===== src/rtl/alu_operand_stage.sv =====
// Execute-side operand stage: one register slot between decode and ALU, with load-use stalls and flush.
// Define ALU_OPERAND_STAGE_FORWARDING_EN for EXMEM/MEMWB bypass; without it every RAW dependency stalls.
module alu_operand_stage #(
  parameter int size = 32
) (
  input  logic            CLK,
  input  logic            RST,
  input  logic            IN_VALID,
  output logic            IN_READY,
  input  logic [size-1:0] RS1_DATA,
  input  logic [size-1:0] RS2_DATA,
  input  logic [size-1:0] IMM,
  input  logic [size-1:0] PC,
  input  logic [4:0]      RS1_ADDR,
  input  logic [4:0]      RS2_ADDR,
  input  logic [4:0]      RD_ADDR_IN,
  input  logic            ALUSRC,
  input  logic            AUIPC_SEL,
  input  logic [3:0]      ALU_CTRL_IN,
  input  logic            REG_WRITE_IN,
  input  logic            MEM_READ_IN,
  input  logic [4:0]      EXMEM_RD,
  input  logic            EXMEM_REGWRITE,
  input  logic [size-1:0] EXMEM_RESULT,
  input  logic [4:0]      MEMWB_RD,
  input  logic            MEMWB_REGWRITE,
  input  logic [size-1:0] MEMWB_RESULT,
  input  logic            FLUSH,
  input  logic            OUT_READY,
  output logic            OUT_VALID,
  output logic [size-1:0] X,
  output logic [size-1:0] Y,
  output logic [3:0]      CONTROL,
  output logic [size-1:0] STORE_DATA,
  output logic [4:0]      RD_ADDR_OUT,
  output logic            REG_WRITE_OUT,
  output logic            MEM_READ_OUT
);

  logic            valid_q, valid_d;
  logic [size-1:0] pc_q, pc_d;
  logic [size-1:0] imm_q, imm_d;
  logic [size-1:0] rs1_data_q, rs1_data_d;
  logic [size-1:0] rs2_data_q, rs2_data_d;
  logic [4:0]      rs1_addr_q, rs1_addr_d;
  logic [4:0]      rs2_addr_q, rs2_addr_d;
  logic [4:0]      rd_q, rd_d;
  logic            alusrc_q, alusrc_d;
  logic            auipc_q, auipc_d;
  logic [3:0]      ctrl_q, ctrl_d;
  logic            reg_write_q, reg_write_d;
  logic            mem_read_q, mem_read_d;

  logic            adv;
  logic            hazard;
  logic            load_use;
  logic [size-1:0] rs1_val;
  logic [size-1:0] rs2_val;

  // x0 is hardwired zero, so it can never be the producer of a dependency.
  function automatic logic raw_match(input logic [4:0] rd, input logic [4:0] a,
                                     input logic [4:0] b);
    return (rd != 5'd0) && ((rd == a) || (rd == b));
  endfunction

`ifdef ALU_OPERAND_STAGE_FORWARDING_EN
  function automatic logic [size-1:0] bypass(input logic [4:0] rs, input logic [size-1:0] own,
                                             input logic ex_we, input logic [4:0] ex_rd,
                                             input logic [size-1:0] ex_res,
                                             input logic wb_we, input logic [4:0] wb_rd,
                                             input logic [size-1:0] wb_res);
    if (ex_we && (ex_rd != 5'd0) && (ex_rd == rs)) return ex_res;
    if (wb_we && (wb_rd != 5'd0) && (wb_rd == rs)) return wb_res;
    return own;
  endfunction

  always_comb begin
    rs1_val = bypass(rs1_addr_q, rs1_data_q, EXMEM_REGWRITE, EXMEM_RD, EXMEM_RESULT,
                     MEMWB_REGWRITE, MEMWB_RD, MEMWB_RESULT);
    rs2_val = bypass(rs2_addr_q, rs2_data_q, EXMEM_REGWRITE, EXMEM_RD, EXMEM_RESULT,
                     MEMWB_REGWRITE, MEMWB_RD, MEMWB_RESULT);
  end

  assign hazard = load_use;
`else
  logic unused_fwd_inputs;
  assign unused_fwd_inputs = ^{EXMEM_RESULT, MEMWB_RESULT, rs1_addr_q, rs2_addr_q};

  always_comb begin
    rs1_val = rs1_data_q;
    rs2_val = rs2_data_q;
  end

  // No bypass network: any older in-flight writer of a source register must drain first.
  assign hazard = load_use
                || (valid_q && reg_write_q && raw_match(rd_q, RS1_ADDR, RS2_ADDR))
                || (EXMEM_REGWRITE && raw_match(EXMEM_RD, RS1_ADDR, RS2_ADDR))
                || (MEMWB_REGWRITE && raw_match(MEMWB_RD, RS1_ADDR, RS2_ADDR));
`endif

  assign load_use = valid_q && mem_read_q && raw_match(rd_q, RS1_ADDR, RS2_ADDR);
  assign adv      = !valid_q || OUT_READY;

  always_comb begin
    IN_READY    = adv && !hazard && !FLUSH;
    valid_d     = valid_q;
    pc_d        = pc_q;
    imm_d       = imm_q;
    rs1_data_d  = rs1_data_q;
    rs2_data_d  = rs2_data_q;
    rs1_addr_d  = rs1_addr_q;
    rs2_addr_d  = rs2_addr_q;
    rd_d        = rd_q;
    alusrc_d    = alusrc_q;
    auipc_d     = auipc_q;
    ctrl_d      = ctrl_q;
    reg_write_d = reg_write_q;
    mem_read_d  = mem_read_q;
    if (adv) begin
      if (IN_VALID && IN_READY) begin
        valid_d     = 1'b1;
        pc_d        = PC;
        imm_d       = IMM;
        rs1_data_d  = RS1_DATA;
        rs2_data_d  = RS2_DATA;
        rs1_addr_d  = RS1_ADDR;
        rs2_addr_d  = RS2_ADDR;
        rd_d        = RD_ADDR_IN;
        alusrc_d    = ALUSRC;
        auipc_d     = AUIPC_SEL;
        ctrl_d      = ALU_CTRL_IN;
        reg_write_d = REG_WRITE_IN;
        mem_read_d  = MEM_READ_IN;
      end else begin
        // Flush, bubble and idle all leave an empty slot with side effects disabled.
        valid_d     = 1'b0;
        reg_write_d = 1'b0;
        mem_read_d  = 1'b0;
      end
    end
  end

  always_ff @(posedge CLK) begin
    if (RST) begin
      valid_q     <= 1'b0;
      pc_q        <= '0;
      imm_q       <= '0;
      rs1_data_q  <= '0;
      rs2_data_q  <= '0;
      rs1_addr_q  <= '0;
      rs2_addr_q  <= '0;
      rd_q        <= '0;
      alusrc_q    <= 1'b0;
      auipc_q     <= 1'b0;
      ctrl_q      <= '0;
      reg_write_q <= 1'b0;
      mem_read_q  <= 1'b0;
    end else begin
      valid_q     <= valid_d;
      pc_q        <= pc_d;
      imm_q       <= imm_d;
      rs1_data_q  <= rs1_data_d;
      rs2_data_q  <= rs2_data_d;
      rs1_addr_q  <= rs1_addr_d;
      rs2_addr_q  <= rs2_addr_d;
      rd_q        <= rd_d;
      alusrc_q    <= alusrc_d;
      auipc_q     <= auipc_d;
      ctrl_q      <= ctrl_d;
      reg_write_q <= reg_write_d;
      mem_read_q  <= mem_read_d;
    end
  end

  assign OUT_VALID     = valid_q;
  assign X             = auipc_q ? pc_q : rs1_val;
  assign Y             = alusrc_q ? imm_q : rs2_val;
  assign STORE_DATA    = rs2_val;
  assign CONTROL       = ctrl_q;
  assign RD_ADDR_OUT   = rd_q;
  assign REG_WRITE_OUT = reg_write_q;
  assign MEM_READ_OUT  = mem_read_q;

endmodule


===== config.mk =====
export PLATFORM = asap7
export DESIGN_NAME = alu_operand_stage
export DESIGN_NICKNAME = d
export VERILOG_FILES = /design/src/rtl/alu_operand_stage.sv
export SDC_FILE = /design/constraint.sdc
export NUM_CORES = 1
export LEC_CHECK = 0
export ABC_AREA = 1
export BUFFER_PORTS_ARGS = -buffer_cell BUFx4_ASAP7_75t_R
export CAP_MARGIN = 20
export CORE_AREA = 1.2 1.2 17.6 17.8
export CORNER = BC
export CTS_CLUSTER_SIZE = 16
export DETAILED_ROUTE_END_ITERATION = 16
export DIE_AREA = 0 0 18.8 19
export PLACE_DENSITY = 0.75
export SYNTH_ARGS = -nofsm -noshare
export SYNTH_HDL_FRONTEND = slang
export SYNTH_SLANG_ARGS = --single-unit

===== constraint.sdc =====
# times in ps, capacitances in fF
create_clock -name CLK -period 591 [get_ports CLK]
set_input_delay 29.55 -clock CLK [delete_from_list [all_inputs] [get_ports CLK]]
set_output_delay 29.55 -clock CLK [all_outputs]
set_load 1 [all_outputs]

---- Word-level counts from Yosys, hierarchy flattened ----
Index checks and enable logic that the tools add are counted.
operators by class
  reduce and logical (&&, ||, !) cells .... 26
  multiplexer cells ....................... 5
  eq/ne operators ......................... 6
operator list
  kind                 number
  $mux W32             2
  $eq A5 B5 Y1         6
  $reduce_bool A5 Y1   3
  $logic_and A1 B1 Y1  12
  $logic_or A1 B1 Y1   7
  $logic_not A1 Y1     3
  $mux W1              3
  $reduce_and A2 Y1    1
word-level totals
  output and inout port bits .............. 109
  input bits .............................. 232
  word-level logic and storage cells ...... 48
  flip-flop bits (word level) ............. 142

---- Logic depth before layout (Yosys ltp) ----
Gate-level depths: netlist of run 1.
  depth after elaboration ................. 12
  depth in mapped cells ................... 12
  depth with buffers taken out ............ 10

---- Worst setup path after synthesis of run 1 ----
OpenSTA, ideal clock, no wires.
  kind .................................... register to register
  start point ............................. reg rd_q[1], in the netlist RD_ADDR_OUT[1]
  end point ............................... reg ctrl_q[0], in the netlist CONTROL[0]
  path buffers ............................ 2
  clock period less this slack ............ 218.7 ps
  cell stages (with the launch flop) ...... 11
  library setup time ...................... 13.9 ps
  setup slack ............................. 372.3 ps
  arrival time ............................ 204.8 ps
  path through ............................ DFFHQNx1 -> XOR2x2 -> AND3x1 -> NAND2x1 -> AOI21x1 -> NOR2x1 -> NAND2x1 -> BUFx2 -> BUFx2 -> OAI21x1 -> AOI21x1
between the ends
  longest elaborated chain between the ends .. 12
ends and longest elaborated chain
  what                                           line     RTL
  start, declared                                47       logic [4:0] rd_q, rd_d;
  start signal, assigned                         166      rd_q <= rd_d;
  $eq A5 B5 Y1                                   63       return (rd != 5'd0) && ((rd == a) || (rd == b));
  $logic_or A1 B1 Y1                             63
  $logic_and A1 B1 Y1 (*)                        63
  $logic_and A1 B1 Y1, on equally long branches  101, 96
  $logic_or A1 B1 Y1 (*)                         96       || (valid_q && reg_write_q && raw_match(rd_q, RS1_ADDR, RS2_ADDR))
  $logic_or A1 B1 Y1 (*)                         97       || (EXMEM_REGWRITE && raw_match(EXMEM_RD, RS1_ADDR, RS2_ADDR))
  $logic_or A1 B1 Y1 (*)                         98       || (MEMWB_REGWRITE && raw_match(MEMWB_RD, RS1_ADDR, RS2_ADDR));
  $logic_not A1 Y1 (*)                           105      IN_READY = adv && !hazard && !FLUSH;
  $logic_and A1 B1 Y1 (*) (2 in a row)           105
  $logic_and A1 B1 Y1 (*)                        120      if (IN_VALID && IN_READY) begin
  $reduce_and A2 Y1 (no source line) (*)         --
  end signal, assigned                           169      ctrl_q <= ctrl_d;
  end, declared                                  50       logic [3:0] ctrl_q, ctrl_d;
Every way passes the cells marked *; elsewhere a longest branch is shown, timed or not.
A chain may end at the register's enable or synchronous reset.

---- Worst setup path in the final report of run 1 ----
  start point ............................. reg rd_q[2], in the netlist RD_ADDR_OUT[2]
  end point ............................... reg rs1_data_q[5]
between the ends
  longest elaborated chain between the ends .. 12
ends and longest elaborated chain
  what                                           line     RTL
  $eq A5 B5 Y1                                   63
  $logic_or A1 B1 Y1                             63
  $logic_and A1 B1 Y1 (*)                        63
  $logic_and A1 B1 Y1, on equally long branches  101, 96
  $logic_or A1 B1 Y1 (*)                         96
  $logic_or A1 B1 Y1 (*)                         97
  $logic_or A1 B1 Y1 (*)                         98
  $logic_not A1 Y1 (*)                           105
  $logic_and A1 B1 Y1 (*) (2 in a row)           105
  $logic_and A1 B1 Y1 (*)                        120
  $reduce_and A2 Y1 (no source line) (*)         --
  end signal, assigned                           162      rs1_data_q <= rs1_data_d;
  end, declared                                  43       logic [size-1:0] rs1_data_q, rs1_data_d;
Marked as above.

==> results.tsv, run 1 <==
stage	metric	value	unit
yosys	top cells by count, synth	INVx1 (152), AOI21x1 (145), NAND3x1 (145), DFFHQNx1 (142), OAI21x1 (142)	
power	peak supply drop	2.881	mV
global_routing	overall routing resource usage	10.41	%
clocking	H-tree Lvls	4	
power	clock power share	39.8	%
clocking	post-CTS setup buffers	0	
power	LEAKAGE	114.6	nW
drt	Residual DRC	0	
hold_path	Min-Delay Endpoint	pc_q[14]$_SDFFE_PP0P_	
yosys	Mapped Nets	1259	
clocking	Clock Sinks	142	
power	proportion of power drawn by combinational gates	25.1	%
sta	Fmax	3121	MHz
hold_path	Min-Delay Path Depth	4	
setup_path	CP Capture Type	flip-flop	
drt	initial DRC count	194	
sta	RSZ-0062 raised after global routing	no	
setup_path	crit start category	flip-flop	
final_layout	area grow syn2layout	37.47	%
yosys	ranking of synthesized cells by area	DFFHQNx1 (31%), NAND3x1 (18%), AOI21x1 (13%)	
yosys	Mean Syn Cell Area	0.1292	sq um
setup_path	R2R setup slack	271	ps
yosys	area leader, netlist	DFFHQNx1	
yosys	Seq/Total Area, Yosys	31.21	%
sta	Slew Limit Fails	0	
clocking	CTS tree	built	
global_routing	total gr overflow	0	
yosys	Synthesis Warnings	1	
setup_path	WP data required	638	ps
setup_path	WS Path Type	reg -> reg	
hold_path	Min-Delay Startpoint	PC[14]	
sta	setup TNS	0	ps
drt	DR vias/cell	6.541	
sta	clock skew	4.404	ps
hold_path	HP Class	in -> reg	
yosys	#FFs+latches synth	142	
power	Seq pwr share	35.1	%
clocking	CTS buffer count	17	
sta	Tcrit/Tclk final	54.22	%
yosys	top-area cell type share of the netlist area	31.21	%
global_routing	pin count of the biggest net entering global routing	83	
drt	DR WL/cell	1.990	microns
clocking	cts repair resizes	0	
sta	fin crit period	320.4	ps
setup_path	Critical R2R Launch	RD_ADDR_OUT[2]$_SDFFE_PP0P_	
setup_path	CP arrival	368	ps
placed_design	dpl hpwl	2059	microns
yosys	top_reg_cell synth	DFFHQNx1	
power	switching share of power	29.19	%
status	outcome	complete, no violations	
sta	final setup fails	0	
power	Psw	336.8	uW
sta	worst-margin pin slew	289.2	ps
final_layout	nets	1694	
power	power density over cell area	6327	mW/mm^2
setup_path	Worst Reg-to-Reg Cells	10	
placed_design	IO Port Bufs	276	
yosys	synthesized area	132.7	sq um
clocking	cts-stage hold buffer count	184	
clocking	clock latency on the worst-skew pair	63	ps
floorplanning	FP Rows	60	
yosys	asr flop ratio synth	0	%
sta	final hold violation count	0	
setup_path	CP Max Fanout	64	
floorplanning	Boundary Pins	341	
power	internal power	816.9	uW
floorplanning	Die H	19	microns
yosys	most numerous cell in the Yosys netlist	INVx1	
sta	Slew HR	9.633	%
global_routing	vias in the first global route	9974	
final_layout	ANT cells	0	
drt	total number of vias	10430	
final_layout	fraction of layout cells with a size suffix above 1	39.59	%
yosys	synth unique cells	21	
clocking	Clock Path Buffers	2	
floorplanning	Initial Utilization	50.21	%
clocking	root buf cell	BUFx4	
final_layout	Core Util, Final	69.03	%
drt	first drt pass iteration count	4	
global_routing	first-pass GRT wire length	4906	microns
drt	Routed Antenna Nets	0	
placed_design	GP Congestion	0.5291	
clocking	clk slew on worst S/H paths	14	ps
flow_run	max_cap viols	0	
floorplanning	Core ar.	264.2	sq um
setup_path	worst r2r dst	rs1_data_q[5]$_SDFFE_PP0P_	
drt	total routed wirelength	3174	microns
floorplanning	Chip Width	18.80	microns
yosys	Cells after Synth	1027	
floorplanning	die footprint	357.2	sq um
-- how the worst max path moves through the flow --
stage	from	to	slack [ps]	depth (start not counted)
6_report	RD_ADDR_OUT[2]$_SDFFE_PP0P_	rs1_data_q[5]$_SDFFE_PP0P_	271	10
5_1_grt	RD_ADDR_OUT[3]$_SDFFE_PP0P_	rs1_data_q[21]$_SDFFE_PP0P_	260	10
4_1_cts	RD_ADDR_OUT[3]$_SDFFE_PP0P_	IN_READY	274	8
3_5_place_dp	IN_VALID	imm_q[20]$_SDFFE_PP0P_	268	5
3_3_place_gp	IN_VALID	STORE_DATA[4]$_SDFFE_PP0P_	211	5
2_1_floorplan	RD_ADDR_OUT[1]$_SDFFE_PP0P_	CONTROL[0]$_SDFFE_PP0P_	372	10
-- cell usage in the layout (no fill, tap or decap), drive strengths merged --
cell,n
AND3,2
OR3,1
NAND2,17
NAND3,145
OA21,3
NOR2,81
OR2,1
XOR2,18
XNOR2,14
INV,160
DFFHQN,142
AOI21,145
BUF,531
CKINVDC,3
AND2,1
OAI21,142
AO21,65
NOR3,4
-- worst max-delay path: stages, from the launching register on --
cell	delay, ps
DFFHQNx1	47
XOR2x2	29
NAND2x1	11
NOR2x1	10
NAND2x1	8
AOI21x1	10
NOR2x1	12
NAND2x2	39
BUFx6f	33
OAI21x1	19
AOI21x1	11
-- layout make-up --
cell class / instances / area [sq um]
clock buffer: 24 / 5.701
clock inverter: 8 / 1.516
fill: 1294 / 81.82
inverter: 155 / 6.853
multi-input combinational: 639 / 77.62
sequential: 142 / 41.44
tap: 120 / 3.499
timing repair buffer: 507 / 45.74
-- state kept, by name (all words and copies together) (netlist names) --
register	flops
STORE_DATA	32
imm_q	32
pc_q	32
rs1_data_q	32
RD_ADDR_OUT	5
CONTROL	4
MEM_READ_OUT	1
OUT_VALID	1
REG_WRITE_OUT	1
alusrc_q	1
auipc_q	1
-- metal layers --
layer / track usage (%) / up-vias / routed length (microns)
M1: - / 4223 / -
M2: 22.78 / 5523 / 1130
M3: 20.48 / 538 / 1534
M4: 4.355 / 149 / 351
M5: 3.389 / 0 / 157
M6: 0 / 0 / 0
M7: 0 / - / 0
-- power groups by stage --
stage                     clock network, mW  registers (mW)  logic [mW]
final                                 0.459           0.405       0.290
after global routing                  0.474           0.406       0.302
after CTS                             0.463           0.405       0.283
after detailed placement                  0           0.417       0.255
after global placement                    0           0.416       0.253
after floorplan                           0           0.409       0.176
-- logic make-up (layout without fill, tap and decap cells) --
group,count (synthesis),after routing,share of synthesized area (%)
flip-flops,142,142,31.21
XOR/XNOR,32,32,3.869
AND/OR/NAND/NOR,252,252,24.85
buffers and inverters,246,694,10.32
AO/OA/AOI/OAI,355,355,29.75
-- per-stage QoR --
| stage | worst slack, ps | total power, mW | std cells | cell area [sq um] | hold WS, ps |
|---|---|---|---|---|---|
| after global routing | 260.2 | 1.182 | 1595 | 182.4 | -0.3040 |
| after global placement | 210.9 | 0.6698 | 1341 | 158.7 | 42.60 |
| after CTS | 274.5 | 1.152 | 1558 | 179.7 | 0.02889 |
| after floorplan | 372.3 | 0.5858 | 1027 | 132.7 | 36.11 |
| after detailed placement | 267.6 | 0.6719 | 1342 | 159.0 | 43.14 |
| final | 270.6 | 1.154 | 1595 | 182.4 | 1.576 |
(Power assumes the default switching activity.)
==> run 2, diff against run 1 <==
==> constraint.sdc (replaced) <==
# times in ps, capacitances in fF
create_clock -name CLK -period 320 [get_ports CLK]
set_input_delay 16 -clock CLK [delete_from_list [all_inputs] [get_ports CLK]]
set_output_delay 16 -clock CLK [all_outputs]
set_load 1 [all_outputs]
==> results.tsv, run 2 (same netlist as run 1, synthesis figures left out) <==
stage	metric	value	unit	change
final_layout	non-filler cells, final	1802		+13%
hold_path	HP Class	in -> reg		
sta	final hold violation count	0		unchanged
clocking	H-tree Lvls	4		unchanged
power	peak supply drop	5.312	mV	+84%
drt	Residual DRC	0		unchanged
setup_path	crit start category	flip-flop		
final_layout	area grow syn2layout	49.49	%	
power	power density over cell area	10960	mW/mm^2	+73%
final_layout	most frequent cells in the layout	BUFx2 (411), BUFx4 (277), INVx1 (151), NAND3x1 (145), AOI21x1 (145)		
sta	Tcrit/Tclk final	91.71	%	+37 points
floorplanning	FP Rows	60		unchanged
flow_run	max_cap viols	0		unchanged
clocking	Clock Sinks	142		unchanged
sta	setup TNS	0	ps	unchanged
global_routing	total gr overflow	0		unchanged
setup_path	worst stage delay on the critical path	48	ps	about the same
global_routing	pin count of the biggest net entering global routing	82		-1.2%
setup_path	CP Max Fanout	81		+27%
clocking	clock latency on the worst-skew pair	62	ps	about the same
sta	final setup fails	0		unchanged
setup_path	Buf/Inv on CP	1		unchanged
drt	first drt pass iteration count	3		-1
placed_design	pre-CTS setup slack	61.01	ps	-206.6 ps
placed_design	dpl cells	1360		+1.3%
final_layout	most common cell after layout, fill and taps aside	BUFx2		
final_layout	cell area after layout	198.3	sq um	+8.7%
placed_design	IO Port Bufs	276		unchanged
placed_design	GP Congestion	0.5401		+2.1%
floorplanning	die footprint	357.2	sq um	unchanged
global_routing	overall routing resource usage	11.08	%	+0.67 points
global_routing	first-pass GRT wire length	5205	microns	+6.1%
setup_path	worst-path cell chain	XOR2x2 -> NAND2x1 -> NOR2x1 -> NAND2x1 -> AOI21x1 -> NOR2x1 -> NAND2x2 -> BUFx24 -> OAI21x1 -> AOI21x1		
final_layout	fraction of layout cells with a size suffix above 1	47.03	%	+7.4 points
setup_path	WP data required	377	ps	-261 ps
floorplanning	Boundary Pins	341		unchanged
setup_path	Critical-path top delay cell	DFFHQNx1		
sta	clock skew	4.070	ps	-0.3339 ps
final_layout	ANT cells	0		unchanged
clocking	Clock Path Buffers	2		unchanged
clocking	CTS tree	built		
final_layout	FILL cells	1178		-9.0%
sta	Final WS setup	26.52	ps	-244.1 ps
sta	Slew Limit Fails	0		unchanged
sta	Hold Slack	0.3751	ps	-1.201 ps
drt	initial DRC count	156		-20%
floorplanning	Die H	19	microns	unchanged
drt	Routed Antenna Nets	0		unchanged
floorplanning	Chip Width	18.80	microns	unchanged
clocking	cts repair resizes	0		unchanged
placed_design	Placed Instance Area	161.2	sq um	+1.4%
floorplanning	Core ar.	264.2	sq um	unchanged
setup_path	family with the most delay on the worst path	simple AND/OR/NAND/NOR gates		
drt	DR vias/cell	6.504		-0.57%
clocking	root buf cell	BUFx4		
sta	fin crit period	293.5	ps	-26.95 ps
clocking	CTS buffer count	17		unchanged
drt	total routed wirelength	3612	microns	+14%
drt	total number of vias	11720		+12%
setup_path	WS Path Type	reg -> reg		
clocking	clk slew on worst S/H paths	14	ps	about the same
sta	Fmax	3407	MHz	+9.2%
final_layout	nets	1901		+12%
setup_path	CP Capture Type	flip-flop		
power	LEAKAGE	129.3	nW	+13%
placed_design	dpl hpwl	2189	microns	+6.4%
status	outcome	complete, no violations		
drt	DR WL/cell	2.004	microns	+0.73%
global_routing	vias in the first global route	10280		+3.1%
sta	Slew HR	13.17	%	+3.5 points
setup_path	CP arrival	351	ps	-17 ps
floorplanning	Initial Utilization	50.21	%	unchanged
sta	worst-margin pin slew	277.9	ps	-11.31 ps
sta	RSZ-0062 raised after global routing	no		
==> run 2: where the power goes <==
part           leakage (nW)  switching [mW]  internal [mW]  total, mW
combinational          99.9           0.305          0.298      0.602
clock                  6.07           0.321          0.511      0.832
sequential             23.3          0.0216          0.718      0.740
==> run 2: final timing paths <==
check | start | end | slack [ps] | depth (start not counted)
worst max-delay path | RD_ADDR_OUT[3]$_SDFFE_PP0P_ | imm_q[30]$_SDFFE_PP0P_ | 27 | 10
worst min register to register | rs1_data_q[3]$_SDFFE_PP0P_ | rs1_data_q[3]$_SDFFE_PP0P_ | 43 | 3
worst min-delay path | RST | pc_q[15]$_SDFFE_PP0P_ | 0.4 | 2
worst max register to register | RD_ADDR_OUT[3]$_SDFFE_PP0P_ | imm_q[30]$_SDFFE_PP0P_ | 27 | 10
==> run 2: per-layer routing <==
layer,global-route usage (%),wire length [microns],vias up
M1,-,-,4637
M3,22.27,1836,732
M7,0,0,-
M5,3.400,149,0
M6,0,0,0
M2,24.38,1216,6191
M4,4.013,410,160
==> run 2: area by class of cell <==
| cell class | instances | area (sq um) | area share [%] |
|---|---|---|---|
| flip-flops and latches | 142 | 41.44 | 20.89 |
| multi-input cells | 639 | 77.62 | 39.14 |
| repair buffers | 714 | 61.69 | 31.11 |
| inverters | 155 | 6.853 | 3.455 |
| clock inverters | 8 | 1.720 | 0.8675 |
| well taps | 120 | 3.499 | 1.764 |
| clock buffers | 24 | 5.497 | 2.772 |
==> run 2: metrics by stage <==
stage	power, mW	utilization, %
after floorplan	1.082	-
after global placement	1.247	61.02
after detailed placement	1.250	61.02
after CTS	2.135	71.53
after global routing	2.220	75.07
final	2.174	75.07
==> run 2: what timing repair did <==
| action | in CTS | in global routing |
|---|---|---|
| hold buffers | 281 | 128 |
| setup buffers | 1 | 0 |
| setup endpoints to repair | 1 | 0 |
| hold endpoints to repair | 142 | 53 |
==> run 2: worst reg2reg max path, stage delays in order (launching register included) <==
cell	delay [ps]
DFFHQNx1	48
XOR2x2	27
NAND2x1	13
NOR2x1	13
NAND2x1	10
AOI21x1	10
NOR2x1	12
NAND2x2	12
BUFx24	25
OAI21x1	103
AOI21x1	14
==> run 3, diff against run 2 <==
--- a/config.mk
+++ b/config.mk
@@ -8,12 +8,12 @@
 export ABC_AREA = 1
 export BUFFER_PORTS_ARGS = -buffer_cell BUFx4_ASAP7_75t_R
 export CAP_MARGIN = 20
-export CORE_AREA = 1.2 1.2 17.6 17.8
+export CORE_AREA = 1.2 1.2 14.7 20.3
 export CORNER = BC
 export CTS_CLUSTER_SIZE = 16
 export DETAILED_ROUTE_END_ITERATION = 16
-export DIE_AREA = 0 0 18.8 19
-export PLACE_DENSITY = 0.75
+export DIE_AREA = 0 0 15.9 21.5
+export PLACE_DENSITY = 0.78
 export SYNTH_ARGS = -nofsm -noshare
 export SYNTH_HDL_FRONTEND = slang
 export SYNTH_SLANG_ARGS = --single-unit
==> results.tsv, run 3 (same netlist as run 1, synthesis figures left out) <==
stage	metric	value	unit	change
status	outcome	complete, no violations		
sta	worst-margin pin slew	206.3	ps	-71.57 ps
hold_path	Min-Delay Path Depth	4		+2
placed_design	dpl hpwl	2218	microns	+1.3%
setup_path	WS Path Type	reg -> out		
drt	Routed Antenna Nets	0		unchanged
clocking	clock latency on the worst-skew pair	62	ps	about the same
setup_path	CP Capture Type	output port		
placed_design	GP Congestion	0.5469		+1.3%
setup_path	CP Max Fanout	21		-74%
placed_design	Placed Instance Area	161.5	sq um	+0.18%
sta	Slew Limit Fails	0		unchanged
setup_path	Worst Reg-to-Reg Cells	11		+1
drt	DR vias/cell	6.346		-2.4%
clocking	H-tree Lvls	4		unchanged
power	proportion of power drawn by combinational gates	29.3	%	+1.6 points
floorplanning	Chip Width	15.90	microns	-15%
drt	total number of vias	11610		-0.97%
clocking	post-CTS setup buffers	0		-1
setup_path	Critical R2R Launch	RD_ADDR_OUT[2]$_SDFFE_PP0P_		
sta	fin crit period	304.8	ps	+11.31 ps
sta	clock skew	3.137	ps	-0.9332 ps
power	peak supply drop	4.624	mV	-13%
clocking	Clock Sinks	142		unchanged
drt	DR WL/cell	1.950	microns	-2.7%
final_layout	ANT cells	0		unchanged
clocking	clk slew on worst S/H paths	12	ps	-2 ps
global_routing	first-pass GRT wire length	5214	microns	+0.17%
hold_path	HP Class	in -> reg		
final_layout	non-filler cells, final	1829		+1.5%
power	switching share of power	29.58	%	-0.19 points
placed_design	dpl cells	1380		+1.5%
sta	Tcrit/Tclk final	95.25	%	+3.5 points
final_layout	FILL cells	1049		-11%
final_layout	nets	1910		+0.47%
setup_path	CP arrival	289	ps	-62 ps
drt	DR top layer	M5		
global_routing	total gr overflow	0		unchanged
clocking	Clock Path Buffers	2		unchanged
floorplanning	Core ar.	254.1	sq um	-3.8%
floorplanning	Initial Utilization	52.20	%	+2.0 points
global_routing	overall routing resource usage	11.82	%	+0.75 points
sta	setup TNS	0	ps	unchanged
drt	total routed wirelength	3567	microns	-1.2%
hold_path	Min-Delay Startpoint	OUT_READY		
sta	final setup fails	0		unchanged
final_layout	fraction of layout cells with a size suffix above 1	47.25	%	+0.22 points
sta	final hold violation count	0		unchanged
floorplanning	die footprint	341.9	sq um	-4.3%
flow_run	max_cap viols	0		unchanged
global_routing	pin count of the biggest net entering global routing	58		-29%
drt	M4 wire length	333	microns	-19%
power	LEAKAGE	128.7	nW	-0.47%
drt	M3 WL	1918	microns	+4.5%
power	Psw	608.3	uW	-6.0%
setup_path	WP data required	304	ps	-73 ps
setup_path	crit start category	flip-flop		
setup_path	Setup crit start	RD_ADDR_OUT[2]$_SDFFE_PP0P_		
final_layout	cell area after layout	197.4	sq um	-0.46%
clocking	root buf cell	BUFx4		
power	clock power share	34.6	%	-3.7 points
drt	DRT M2 WL	1136	microns	-6.6%
sta	Final WS setup	15.21	ps	-11.31 ps
drt	initial DRC count	135		-13%
placed_design	IO Port Bufs	276		unchanged
power	power density over cell area	10420	mW/mm^2	-5.0%
final_layout	Multi-input gate area	77.62	sq um	unchanged
placed_design	pre-CTS setup slack	61.80	ps	+0.7871 ps
power	internal power	1.448	mW	-5.1%
sta	RSZ-0062 raised after global routing	no		
power	Seq pwr share	36.1	%	+2.1 points
floorplanning	FP Rows	70		+17%
final_layout	most common cell after layout, fill and taps aside	BUFx2		
drt	Residual DRC	0		unchanged
drt	first drt pass iteration count	6		+3
final_layout	FF+latch area	41.44	sq um	unchanged
sta	Fmax	3281	MHz	-3.7%
floorplanning	Die H	21.50	microns	+13%
sta	Hold Slack	0.8494	ps	+0.4744 ps
sta	Slew HR	35.53	%	+22 points
global_routing	vias in the first global route	10820		+5.2%
clocking	CTS tree	built		
clocking	CTS buffer count	17		unchanged
final_layout	most frequent cells in the layout	BUFx2 (420), BUFx4 (277), INVx1 (151), NAND3x1 (145), AOI21x1 (145)		
final_layout	area grow syn2layout	48.81	%	
floorplanning	Boundary Pins	341		unchanged
==> run 3: cell types whose count changed in the layout (fill, tap and decap cells not counted), sizes merged <==
cell and change:
BUF +9, CKINVDC -4, INV +2
==> run 3: stage by stage <==
stage	total power, mW	util, %
2_1_floorplan	1.082	-
3_3_place_gp	1.247	63.55
3_5_place_dp	1.250	63.55
4_1_cts	2.020	73.77
5_1_grt	2.105	77.68
6_report	2.057	77.68
==> run 3: repair_timing <==
action / CTS / global route
hold buffers: 283 / 136
endpoints found under the hold margin: 142 / 53
setup endpoints to repair: 0 / 1
gates resized for setup: 0 / 2
==> run 3: worst paths after layout <==
check,to,slack (ps)
worst max-delay path,IN_READY,15
worst min-delay path,OUT_VALID$_SDFFE_PP0P_,0.8
worst max register to register,pc_q[13]$_SDFFE_PP0P_,44
worst min register to register,CONTROL[3]$_SDFFE_PP0P_,43
==> run 3: power by group through the flow <==
stage | Sequential (mW) | Clock (mW) | Combinational [mW]
after floorplan | 0.756 | 0 | 0.326
after global placement | 0.761 | 0 | 0.486
after detailed placement | 0.762 | 0 | 0.488
after CTS | 0.742 | 0.718 | 0.560
after global routing | 0.743 | 0.736 | 0.625
final | 0.742 | 0.712 | 0.603
==> run 3: layout make-up <==
type	instances	share of cell area, %
Inverter	155	3.471
Timing Repair Buffer	723	31.44
Sequential cell	142	20.99
Tap cell	140	2.068
Clock buffer	24	2.437
Clock inverter	6	0.2733
Multi-Input combinational cell	639	39.32
==> run 3: routing by layer <==
layer / track usage (%) / up-vias
M1: - / 4653
M2: 22.53 / 6097
M3: 25.86 / 686
M4: 4.389 / 170
M5: 4.468 / 0
M6: 0 / 0
M7: 0 / -
==> run 3: critical path, cell delays in order, from the launching register on <==
cell	delay, ps
DFFHQNx1	49
XNOR2x2	30
NOR2x1	10
INVx1	8
NOR2x1	10
OAI21x1	8
NAND2x1	14
NOR2x2	20
BUFx4f	38
BUFx4	31
